`src/rtl/adder_pkg.sv`:
```
// Shared types and sizing helpers for the chunked sequential adder.
// State encoding plus chunk-count / index-width calculations.
package adder_pkg;

    typedef enum logic [1:0] {
        IDLE = 2'd0,
        RUN  = 2'd1,
        DONE = 2'd2
    } state_t;

    function automatic int calc_nchunk(input int width, input int chunk);
        return width / chunk;
    endfunction

    // Index register needs at least one bit even when there is a single chunk.
    function automatic int calc_idx_w(input int nchunk);
        return (nchunk <= 1) ? 1 : $clog2(nchunk);
    endfunction

endpackage

```
`src/rtl/adder_chunk.sv`:
```
// Combinational W-bit adder with carry in and carry out.
// The single shared arithmetic element reused on every iteration.
module adder_chunk #(
    parameter int W = 8
) (
    input  logic [W-1:0] a,
    input  logic [W-1:0] b,
    input  logic         ci,
    output logic [W-1:0] s,
    output logic         co
);

    assign {co, s} = {1'b0, a} + {1'b0, b} + {{W{1'b0}}, ci};

endmodule

```
`src/rtl/adder_seq_ctrl.sv`:
```
// WIDTH-bit add computed over NCHUNK cycles with one CHUNK-bit adder, LSB chunk first.
// Define ADDER_SEQ_SUB_EN to add the 'sub' port (a - b - cin, cout = borrow).
//
// Handshakes: a transfer happens on a rising clk edge where valid and ready are both
// high; ready never depends on valid. start_ready is high only in IDLE, res_valid is
// high only in DONE, and res_valid stays high with sum/cout stable until res_ready.
module adder_seq_ctrl
    import adder_pkg::*;
#(
    parameter int WIDTH = 32,
    parameter int CHUNK = 8
) (
    input  logic             clk,
    input  logic             rst_n,
    input  logic             start_valid,
    output logic             start_ready,
    input  logic [WIDTH-1:0] a,
    input  logic [WIDTH-1:0] b,
    input  logic             cin,
`ifdef ADDER_SEQ_SUB_EN
    input  logic             sub,
`endif
    output logic             res_valid,
    input  logic             res_ready,
    output logic [WIDTH-1:0] sum,
    output logic             cout,
    output logic             busy,
    output state_t           state_dbg
);

    localparam int NCHUNK = calc_nchunk(WIDTH, CHUNK);
    localparam int IDXW   = calc_idx_w(NCHUNK);
    localparam logic [IDXW-1:0] LAST_IDX = IDXW'(NCHUNK - 1);

    state_t            state_q, state_d;
    logic [WIDTH-1:0]  a_q, b_q;
    logic [IDXW-1:0]   idx_q;
    logic              carry_q;
    logic [CHUNK-1:0]  chunk_a, chunk_b, chunk_s;
    logic              chunk_co;
    logic              final_co;
`ifdef ADDER_SEQ_SUB_EN
    logic              sub_q;
`endif

    always_ff @(posedge clk or negedge rst_n) begin
        if (!rst_n) begin
            state_q <= IDLE;
        end else begin
            state_q <= state_d;
        end
    end

    always_comb begin
        state_d = state_q;
        case (state_q)
            IDLE:    if (start_valid)         state_d = RUN;
            RUN:     if (idx_q == LAST_IDX)   state_d = DONE;
            DONE:    if (res_ready)           state_d = IDLE;
            default:                          state_d = IDLE;
        endcase
    end

    assign start_ready = (state_q == IDLE);
    assign res_valid   = (state_q == DONE);
    assign busy        = (state_q != IDLE);
    assign state_dbg   = state_q;

    assign chunk_a = a_q[idx_q*CHUNK +: CHUNK];
    assign chunk_b = b_q[idx_q*CHUNK +: CHUNK];

    adder_chunk #(.W(CHUNK)) u_chunk (
        .a  (chunk_a),
        .b  (chunk_b),
        .ci (carry_q),
        .s  (chunk_s),
        .co (chunk_co)
    );

    // Subtraction runs as a + ~b + ~cin; inverting the carry out turns it into a borrow.
`ifdef ADDER_SEQ_SUB_EN
    assign final_co = chunk_co ^ sub_q;
`else
    assign final_co = chunk_co;
`endif

    always_ff @(posedge clk or negedge rst_n) begin
        if (!rst_n) begin
            a_q     <= '0;
            b_q     <= '0;
            idx_q   <= '0;
            carry_q <= 1'b0;
            sum     <= '0;
            cout    <= 1'b0;
`ifdef ADDER_SEQ_SUB_EN
            sub_q   <= 1'b0;
`endif
        end else begin
            case (state_q)
                IDLE: begin
                    if (start_valid) begin
                        a_q   <= a;
                        idx_q <= '0;
                        sum   <= '0;
                        cout  <= 1'b0;
`ifdef ADDER_SEQ_SUB_EN
                        b_q     <= sub ? ~b : b;
                        carry_q <= sub ? ~cin : cin;
                        sub_q   <= sub;
`else
                        b_q     <= b;
                        carry_q <= cin;
`endif
                    end
                end
                RUN: begin
                    sum[idx_q*CHUNK +: CHUNK] <= chunk_s;
                    carry_q <= chunk_co;
                    idx_q   <= idx_q + 1'b1;
                    if (idx_q == LAST_IDX) begin
                        cout <= final_co;
                    end
                end
                default: begin
                end
            endcase
        end
    end

endmodule

```
`config.mk`:
```
export PLATFORM = ihp-sg13g2
export DESIGN_NAME = adder_seq_ctrl
export DESIGN_NICKNAME = d
export VERILOG_FILES = /design/src/rtl/adder_pkg.sv /design/src/rtl/adder_chunk.sv /design/src/rtl/adder_seq_ctrl.sv
export SDC_FILE = /design/constraint.sdc
export NUM_CORES = 1
export LEC_CHECK = 0
export ABC_AREA = 1
export BUFFER_PORTS_ARGS = -buffer_cell sg13g2_buf_1
export CORE_MARGIN = 24
export CORE_UTILIZATION = 40
export DETAILED_ROUTE_END_ITERATION = 10
export SLEW_MARGIN = 30
export SYNTH_ARGS = -nofsm -noshare
export SYNTH_HDL_FRONTEND = slang
export SYNTH_SLANG_ARGS = --single-unit
```
`constraint.sdc`:
```
create_clock -name clk -period 3.8 [get_ports clk]
set_input_delay 0.19 -clock clk [delete_from_list [all_inputs] [get_ports clk]]
set_output_delay 0.19 -clock clk [all_outputs]
set_load 0.005 [all_outputs]
```
==> flow_metrics.py, run 1 <==
metrics = {
    "run_status": {
        "outcome": "finished with violations",
        "failed_checks": "fanout limit",
    },
    "timing": {
        "clock_skew_ns": 0.00980,
        "hold_viol": 0,
        "fin_setup_tns_ns": 0,
        "slew_headroom": 0.860,
        "fin_crit_sh": 0.536,
        "setup_viol": 0,
        "tightest_slew_ns": 0.351,
        "drv_fanout": 1,
        "slew_viol_final": 0,
        "hold_slack_ns": 0.0586,
        "finalCriticalPeriod_ns": 2.04,
        "clock.fmax_mhz": 491,
        "rsz0062_at_grt": "no",
    },
    "synth": {
        "netlist_area_mm2": 0.00830,
        "synth_fp_nets": 499,
        "avgSynthCellArea_um2": 19.3,
        "yosysWarningCount": 1,
        "ys_types": 24,
        "synth_top_area_frac": 0.602,
        "synth_area_leaders": "dfrbpq_1, mux2_1, o21ai_1, nand2_1, inv_1",
        "yosysSeqAreaShare": 0.602,
        "yosysTopAreaCell": "dfrbpq_1",
        "synthMostInstantiatedCell": "dfrbpq_1",
        "synth.top_cells.by_count": "dfrbpq_1, nand2_1, o21ai_1, mux2_1, inv_1",
        "synth.ff_latch_count": 102,
        "synthFlopType": "dfrbpq_1",
        "syn_inst": 430,
    },
    "floorplanning": {
        "rows": 37,
        "pin_count": 107,
        "start_util": 0.412,
        "nWellTaps": 0,
        "die_area_mm2": 0.0369,
        "core-area_mm2": 0.0201,
        "die_y_um": 192,
        "die_x_um": 192,
    },
    "layout": {
        "final-seq-area_mm2": 0.00500,
        "nets": 644,
        "multi_input_area_mm2": 0.00295,
        "drive_gt1_frac": 0.0549,
        "n_fill_cell": 1127,
        "num_antenna_cells": 0,
        "syn_to_final_growth_pct": 20.1,
        "stdcell_count": 583,
    },
    "placed_design": {
        "place_inst": 556,
        "gp_congestion": 0.562,
        "io_buffers": 106,
        "hpwl_um": 14100,
    },
    "worst_setup_path": {
        "crit_fanout": 8,
        "crit_type": "flip-flop to flip-flop",
        "crit_path_start_kind": "flip-flop",
        "startpoint": "idx_q[1]$_DFFE_PN0P_",
        "required_ns": 3.98,
        "cp_data_arrival_time_ns": 2.21,
        "endpoint_kind": "flip-flop",
        "reg2reg_from": "idx_q[1]$_DFFE_PN0P_",
    },
    "cts": {
        "cts.path.max_buffers": 2,
        "tritoncts": "built",
        "ctsResizeCount": 0,
        "htree_num_levels": 4,
        "clock_latency_ns": 0.30,
        "cts_setup_buffers": 0,
        "clkSinkCount": 102,
        "cts_root_buffer": "buf_8",
        "clk_pin_slew_worst_paths_ns": 0.03,
        "cts_buffers": 17,
        "postCtsHoldBufs": 0,
    },
    "drt": {
        "drt-wirelength-per-cell_um": 29.8,
        "drt_wl_total_um": 17400,
        "highest_layer": "Metal4",
        "vias": 3442,
        "metal4_length_um": 433,
        "ant_nets": 0,
        "viasPerCell": 5.90,
        "drcViolationCount": 0,
        "drt_iter0_drc": 131,
        "wl_metal2_um": 8550,
        "drt_first_pass_iters": 4,
        "metal3_length_um": 8410,
    },
    "global_routing": {
        "antenna_found_initial": 0,
        "grt_pass1_wl_um": 26200,
        "gr-usage-all-layers": 0.0652,
        "grt.overflow.total": 0,
        "grt_pass1_vias": 3784,
        "grt_max_degree": 17,
    },
    "min_path": {
        "holdCritPathClass": "input pin to flip-flop",
        "min_from": "b[17]",
    },
    "flow_run": {
        "drv_cap": 0,
    },
}
-- final timing paths --
kind                                             to  slack, ns  cells after the start
worst max-delay path             sum[7]$_DFFE_PN0P_       1.76                     23
worst min-delay path            b_q[17]$_DFFE_PN0P_       0.06                      3
worst max register to register   sum[7]$_DFFE_PN0P_       1.76                     23
worst min register to register  sum[11]$_DFFE_PN0P_       0.29                      2
max in group asynchronous       b_q[25]$_DFFE_PN0P_       2.46                      6
min in group asynchronous       b_q[14]$_DFFE_PN0P_       0.15                      1
-- placed cells by master, fill, tap and decap left out, drive strengths merged --
cell type	count
a21oi	18
buf	160
xnor2	7
nand3	1
dfrbpq	102
o21ai	66
nand2	85
nand2b	4
a22oi	3
nor2	17
a221oi	11
nor2b	4
mux2	46
or2	5
nor3	3
inv	43
xor2	8
-- cell families after synthesis --
group	share of synthesized area
AO/OA/AOI/OAI	0.115
XOR/XNOR	0.0262
buffers and inverters	0.0431
flip-flops	0.602
multiplexers	0.101
AND/OR/NAND/NOR	0.113
-- stage by stage --
step	setup WS [ns]	area, um^2	utilization
6_report	1.76	9970	0.495
5_1_grt	1.54	9970	0.495
4_1_cts	1.78	9970	0.495
3_5_place_dp	1.79	9170	0.455
3_3_place_gp	1.89	9170	0.455
2_1_floorplan	2.21	8300	-
-- flip-flops by register name (all words and copies together) (netlist names) --
signal	cells
sum	32
cout	1
state_dbg	2
idx_q	2
carry_q	1
b_q	32
a_q	32
-- area by class of cell --
type,instances,area share
Sequential cell,102,0.501
Clock buffer,17,0.0751
Inverter,33,0.0187
Multi-Input combinational cell,278,0.296
Clock inverter,10,0.00546
Timing Repair Buffer,143,0.104
-- critical path, stage by stage, from the launching register on --
cell and delay, ns:
dfrbpq_1 0.24, buf_1 0.23, inv_4 0.08, nand2_1 0.07
nor2b_1 0.04, nor2_1 0.06, nand2_1 0.07, nor2_1 0.09
o21ai_1 0.10, nand2_1 0.06, nand2_2 0.06, nand2_2 0.04
nand2_2 0.06, nand2_2 0.04, nand2_2 0.06, nand2_2 0.04
nand2_2 0.06, nand2_2 0.04, nand2_2 0.06, nand2_2 0.04
nand2_2 0.06, xor2_1 0.17, nand2_1 0.09, nand2_1 0.05
-- per-layer routing --
layer | GRT usage | vias up
Metal1 | - | 1828
Metal2 | 0.153 | 1559
Metal3 | 0.110 | 55
Metal4 | 0.00281 | 0
Metal5 | 0 | -
Power of run 1 is not shown: default switching activity piles up to over one toggle a cycle in this logic, so the estimate is an artifact.
==> run 2, diff against run 1 <==
clock period = 1.9 ns   (was 3.8 ns; I/O delays follow)
==> run 2 against run 1 <==
Effect of this change:
- the run still ends with fanout limit unresolved
- largest cell class unchanged
- utilization grew 6.0 points
- final area grew 12%
- flip-flop and latch count is the same
- setup slack lost 1.7 ns
- hold slack lost 0.046 ns
- clock-buffer cell count is the same
==> flow_metrics.py, run 2 (same netlist as run 1, synthesis figures left out) <==
metrics = {
    "cts": {
        "cts.path.max_buffers": 2,
        "htree_num_levels": 4,
        "tritoncts": "built",
        "clock_latency_ns": 0.30,
        "cts_root_buffer": "buf_8",
        "clk_pin_slew_worst_paths_ns": 0.03,
        "clkSinkCount": 102,
        "cts_buffers": 17,
    },
    "drt": {
        "drt-wirelength-per-cell_um": 27.5,
        "drt_iter0_drc": 152,
        "drcViolationCount": 0,
        "drt_first_pass_iters": 4,
        "ant_nets": 0,
        "vias": 3745,
        "drt_wl_total_um": 18300,
        "viasPerCell": 5.64,
    },
    "timing": {
        "slew_headroom": 0.846,
        "hold_viol": 0,
        "clock.fmax_mhz": 559,
        "fin_setup_tns_ns": 0,
        "drv_fanout": 1,
        "tightest_slew_ns": 0.385,
        "fin_crit_sh": 0.942,
        "setup_viol": 0,
        "finalCriticalPeriod_ns": 1.79,
        "slew_viol_final": 0,
        "clock_skew_ns": 0.0106,
        "rsz0062_at_grt": "no",
    },
    "global_routing": {
        "grt_pass1_vias": 4147,
        "grt_max_degree": 17,
        "grt.overflow.total": 0,
        "antenna_found_initial": 0,
        "gr-usage-all-layers": 0.0681,
        "grt_pass1_wl_um": 28200,
    },
    "worst_setup_path": {
        "cp_top_family": "simple AND/OR/NAND/NOR gates",
        "endpoint_kind": "flip-flop",
        "path_common_cell": "nand2_2",
        "crit_fanout": 8,
        "cp_data_arrival_time_ns": 1.96,
        "crit_path_start_kind": "flip-flop",
        "path_cells": "buf_2 > buf_2 > o21ai_1 > a21oi_1 > a221oi_1 > xor2_1 > nand2_2 > nand2_2 > nand2_2 > nand2_2 > nand2_2 > nand2_2 > nand2_2 > nand2_2 > xor2_1 > nand2_1 > o21ai_1",
        "path_buf_inv": 2,
        "crit_path_max_incr_delay_ns": 0.21,
        "required_ns": 2.07,
        "crit_type": "flip-flop to flip-flop",
        "worst_path_max_delay_cell": "dfrbpq_2",
    },
    "layout": {
        "layout_common_cells": "buf_1, dfrbpq_1, nand2_1",
        "final_common_cell": "buf_1",
        "num_antenna_cells": 0,
        "syn_to_final_growth_pct": 34.7,
        "drive_gt1_frac": 0.0723,
        "nets": 725,
        "n_fill_cell": 1086,
        "top_regs": "a_q (32), b_q (32), sum (32)",
    },
    "floorplanning": {
        "core-area_mm2": 0.0201,
        "pin_count": 107,
        "nWellTaps": 0,
        "die_area_mm2": 0.0369,
        "rows": 37,
        "die_y_um": 192,
        "start_util": 0.412,
        "die_x_um": 192,
    },
    "placed_design": {
        "hpwl_um": 14100,
        "io_buffers": 106,
        "gp_congestion": 0.565,
    },
    "run_status": {
        "failed_checks": "fanout limit",
        "outcome": "finished with violations",
    },
    "flow_run": {
        "drv_cap": 0,
    },
    "min_path": {
        "holdCritPathClass": "input pin to flip-flop",
    },
}
run 2: what timing repair did:
item	4_1_cts	5_1_grt
pin swaps	1	3
cloned	0	0
setup buffers	0	10
hold buffers	62	0
endpoints found under the setup margin	1	12
endpoints found under the hold margin	62	0
resized for setup	0	10
run 2: layout make-up:
| type | instances | area, um^2 | share of cell area |
|---|---|---|---|
| sequential | 102 | 5000 | 0.447 |
| clock buffer | 17 | 749 | 0.0670 |
| inverter | 33 | 191 | 0.0170 |
| timing repair buffer | 224 | 2230 | 0.199 |
| multi-input combinational | 278 | 2960 | 0.264 |
| clock inverter | 10 | 54.4 | 0.00487 |
run 2: path summary, 6_finish.rpt:
| check | from | end | slack, ns | cells past startpoint |
|---|---|---|---|---|
| setup / recovery | idx_q[0]$_DFFE_PN0P_ | sum[31]$_DFFE_PN0P_ | 0.11 | 17 |
| hold / removal | a[10] | a_q[10]$_DFFE_PN0P_ | 0.01 | 2 |
| setup reg to reg | idx_q[0]$_DFFE_PN0P_ | sum[31]$_DFFE_PN0P_ | 0.11 | 17 |
| hold reg to reg | sum[26]$_DFFE_PN0P_ | sum[26]$_DFFE_PN0P_ | 0.29 | 2 |
| max in group asynchronous | rst_n | sum[28]$_DFFE_PN0P_ | 1.17 | 4 |
| min in group asynchronous | rst_n | a_q[27]$_DFFE_PN0P_ | 0.11 | 1 |
run 2: per-layer routing:
layer | track usage | vias up | wire length [um]
Metal1 | - | 1990 | -
Metal2 | 0.160 | 1721 | 9280
Metal3 | 0.117 | 34 | 8790
Metal4 | 0 | 0 | 195
Metal5 | 0 | - | 0
run 2: metrics by stage:
stage	utilization	cells	hold slack, ns	area (um^2)	setup WS [ns]
2_1_floorplan	-	430	0.192	8300	0.310
3_3_place_gp	0.460	565	0.260	9260	0.107
3_5_place_dp	0.460	565	0.262	9260	0.0131
4_1_cts	0.550	654	0.00212	11100	0.00932
5_1_grt	0.555	664	0.00532	11200	0.000271
6_report	0.555	664	0.0129	11200	0.110
run 2: worst register-to-register path, stage delays in order, from the launching register on:
cell and delay, ns:
dfrbpq_2 0.21, buf_2 0.12, buf_2 0.13, o21ai_1 0.11, a21oi_1 0.05, a221oi_1 0.17, xor2_1 0.19, nand2_2 0.07
nand2_2 0.05, nand2_2 0.05, nand2_2 0.05, nand2_2 0.05, nand2_2 0.04, nand2_2 0.05, nand2_2 0.04, xor2_1 0.16
nand2_1 0.08, o21ai_1 0.04
Power of run 2 is left out for the same reason.
==> run 3, diff against run 2 <==
RECOVER_POWER = 100   (was not set)
==> run 3 against run 2 <==
Effect of this change:
- the run still ends with fanout limit unresolved
- cell count unchanged
- sequential share of layout area increased by 0.051 points
- routed wire length about the same
- critical endpoint unchanged
- hold slack got worse by 0.00082 ns
==> flow_metrics.py, run 3 (same netlist as run 1, synthesis figures left out) <==
metrics = {
    "worst_setup_path": {
        "endpoint_kind": "flip-flop",
        "required_ns": 2.07,
        "crit_type": "flip-flop to flip-flop",
        "rrSetupSlack_ns": 0.12,
        "crit_path_start_kind": "flip-flop",
        "cp_data_arrival_time_ns": 1.96,
        "crit_fanout": 8,
    },
    "placed_design": {
        "gp_congestion": 0.565,
        "hpwl_um": 14100,
        "io_buffers": 106,
    },
    "layout": {
        "layout_common_cells": "buf_1, dfrbpq_1, nand2_1",
        "final_common_cell": "buf_1",
        "drive_gt1_frac": 0.0617,
        "num_antenna_cells": 0,
        "syn_to_final_growth_pct": 34.5,
        "nets": 725,
        "top_regs": "a_q (32), b_q (32), sum (32)",
    },
    "global_routing": {
        "gr-usage-all-layers": 0.0681,
        "grt.overflow.total": 0,
        "grt_pass1_wl_um": 28200,
        "grt_pass1_vias": 4147,
        "antenna_found_initial": 0,
        "grt_max_degree": 17,
    },
    "floorplanning": {
        "die_area_mm2": 0.0369,
        "die_y_um": 192,
        "die_x_um": 192,
        "pin_count": 107,
        "core-area_mm2": 0.0201,
        "rows": 37,
        "nWellTaps": 0,
        "start_util": 0.412,
    },
    "drt": {
        "drcViolationCount": 0,
        "drt_wl_total_um": 18300,
        "drt_iter0_drc": 148,
        "drt_first_pass_iters": 4,
        "ant_nets": 0,
        "viasPerCell": 5.61,
        "vias": 3722,
        "drt-wirelength-per-cell_um": 27.5,
    },
    "timing": {
        "drv_fanout": 1,
        "clock.fmax_mhz": 561,
        "finalCriticalPeriod_ns": 1.78,
        "fin_setup_tns_ns": 0,
        "setup_viol": 0,
        "tightest_slew_ns": 0.385,
        "clock_skew_ns": 0.0105,
        "fin_crit_sh": 0.938,
        "hold_viol": 0,
        "slew_headroom": 0.846,
        "slew_viol_final": 0,
        "rsz0062_at_grt": "no",
    },
    "cts": {
        "clkSinkCount": 102,
        "cts_root_buffer": "buf_8",
        "cts.path.max_buffers": 2,
        "clock_latency_ns": 0.30,
        "htree_num_levels": 4,
        "cts_buffers": 17,
        "tritoncts": "built",
        "clk_pin_slew_worst_paths_ns": 0.03,
    },
    "run_status": {
        "outcome": "finished with violations",
        "failed_checks": "fanout limit",
    },
    "min_path": {
        "holdCritPathClass": "input pin to flip-flop",
    },
    "flow_run": {
        "drv_cap": 0,
    },
}
==> run 3: cell types whose count changed in the layout (fill, tap and decap cells not counted) <==
cell | previous run | this run
buf_2 | 10 | 3
buf_1 | 150 | 157
==> run 3: area by class of cell <==
type                            count  area (um^2)
Fill cell                        1087         8970
Sequential cell                   102         5000
Multi-Input combinational cell    278         2960
Timing Repair Buffer              224         2220
Clock buffer                       17          749
Inverter                           33          191
Clock inverter                     10         54.4
==> run 3: final timing paths <==
check	start	end	cells past startpoint
hold / removal	a[10]	a_q[10]$_DFFE_PN0P_	2
max in group asynchronous	rst_n	sum[28]$_DFFE_PN0P_	4
min in group asynchronous	rst_n	a_q[27]$_DFFE_PN0P_	1
setup reg to reg	idx_q[0]$_DFFE_PN0P_	sum[31]$_DFFE_PN0P_	17
hold reg to reg	sum[26]$_DFFE_PN0P_	sum[26]$_DFFE_PN0P_	2
setup / recovery	idx_q[0]$_DFFE_PN0P_	sum[31]$_DFFE_PN0P_	17
==> run 3: per-layer routing <==
layer | GRT usage | vias up | part of all wire | wire length (um)
Metal3 | 0.117 | 31 | 0.48 | 8790
Metal2 | 0.160 | 1701 | 0.51 | 9310
Metal5 | 0 | - | 0 | 0
Metal1 | - | 1990 | - | -
Metal4 | 0 | 0 | 0.0090 | 164
==> run 3: timing repair <==
item / CTS / global route
setup buffers: 0 / 10
pin swaps: 1 / 3
hold buffers: 62 / 0
endpoints found under the hold margin: 62 / 0
setup endpoints to repair: 1 / 12
gates resized for setup: 0 / 10
==> run 3: per-stage QoR <==
step	cells	hold slack [ns]	setup WS [ns]	cell area, um^2	utilization
finish	664	0.0121	0.117	11200	0.555
global route	664	0.00533	0.000271	11200	0.555
CTS	654	0.00212	0.00932	11100	0.550
detailed placement	565	0.262	0.0131	9260	0.460
global placement	565	0.260	0.107	9260	0.460
floorplan	430	0.192	0.310	8300	-
==> run 3: critical path, stage by stage (launching register included) <==
cell	delay (ns)
dfrbpq_2	0.21
buf_2	0.12
buf_2	0.13
o21ai_1	0.11
a21oi_1	0.05
a221oi_1	0.17
xor2_1	0.19
nand2_2	0.07
nand2_2	0.05
nand2_2	0.05
nand2_2	0.05
nand2_2	0.05
nand2_2	0.04
nand2_2	0.05
nand2_2	0.04
xor2_1	0.16
nand2_1	0.08
o21ai_1	0.04
Power of run 3 is left out for the same reason.
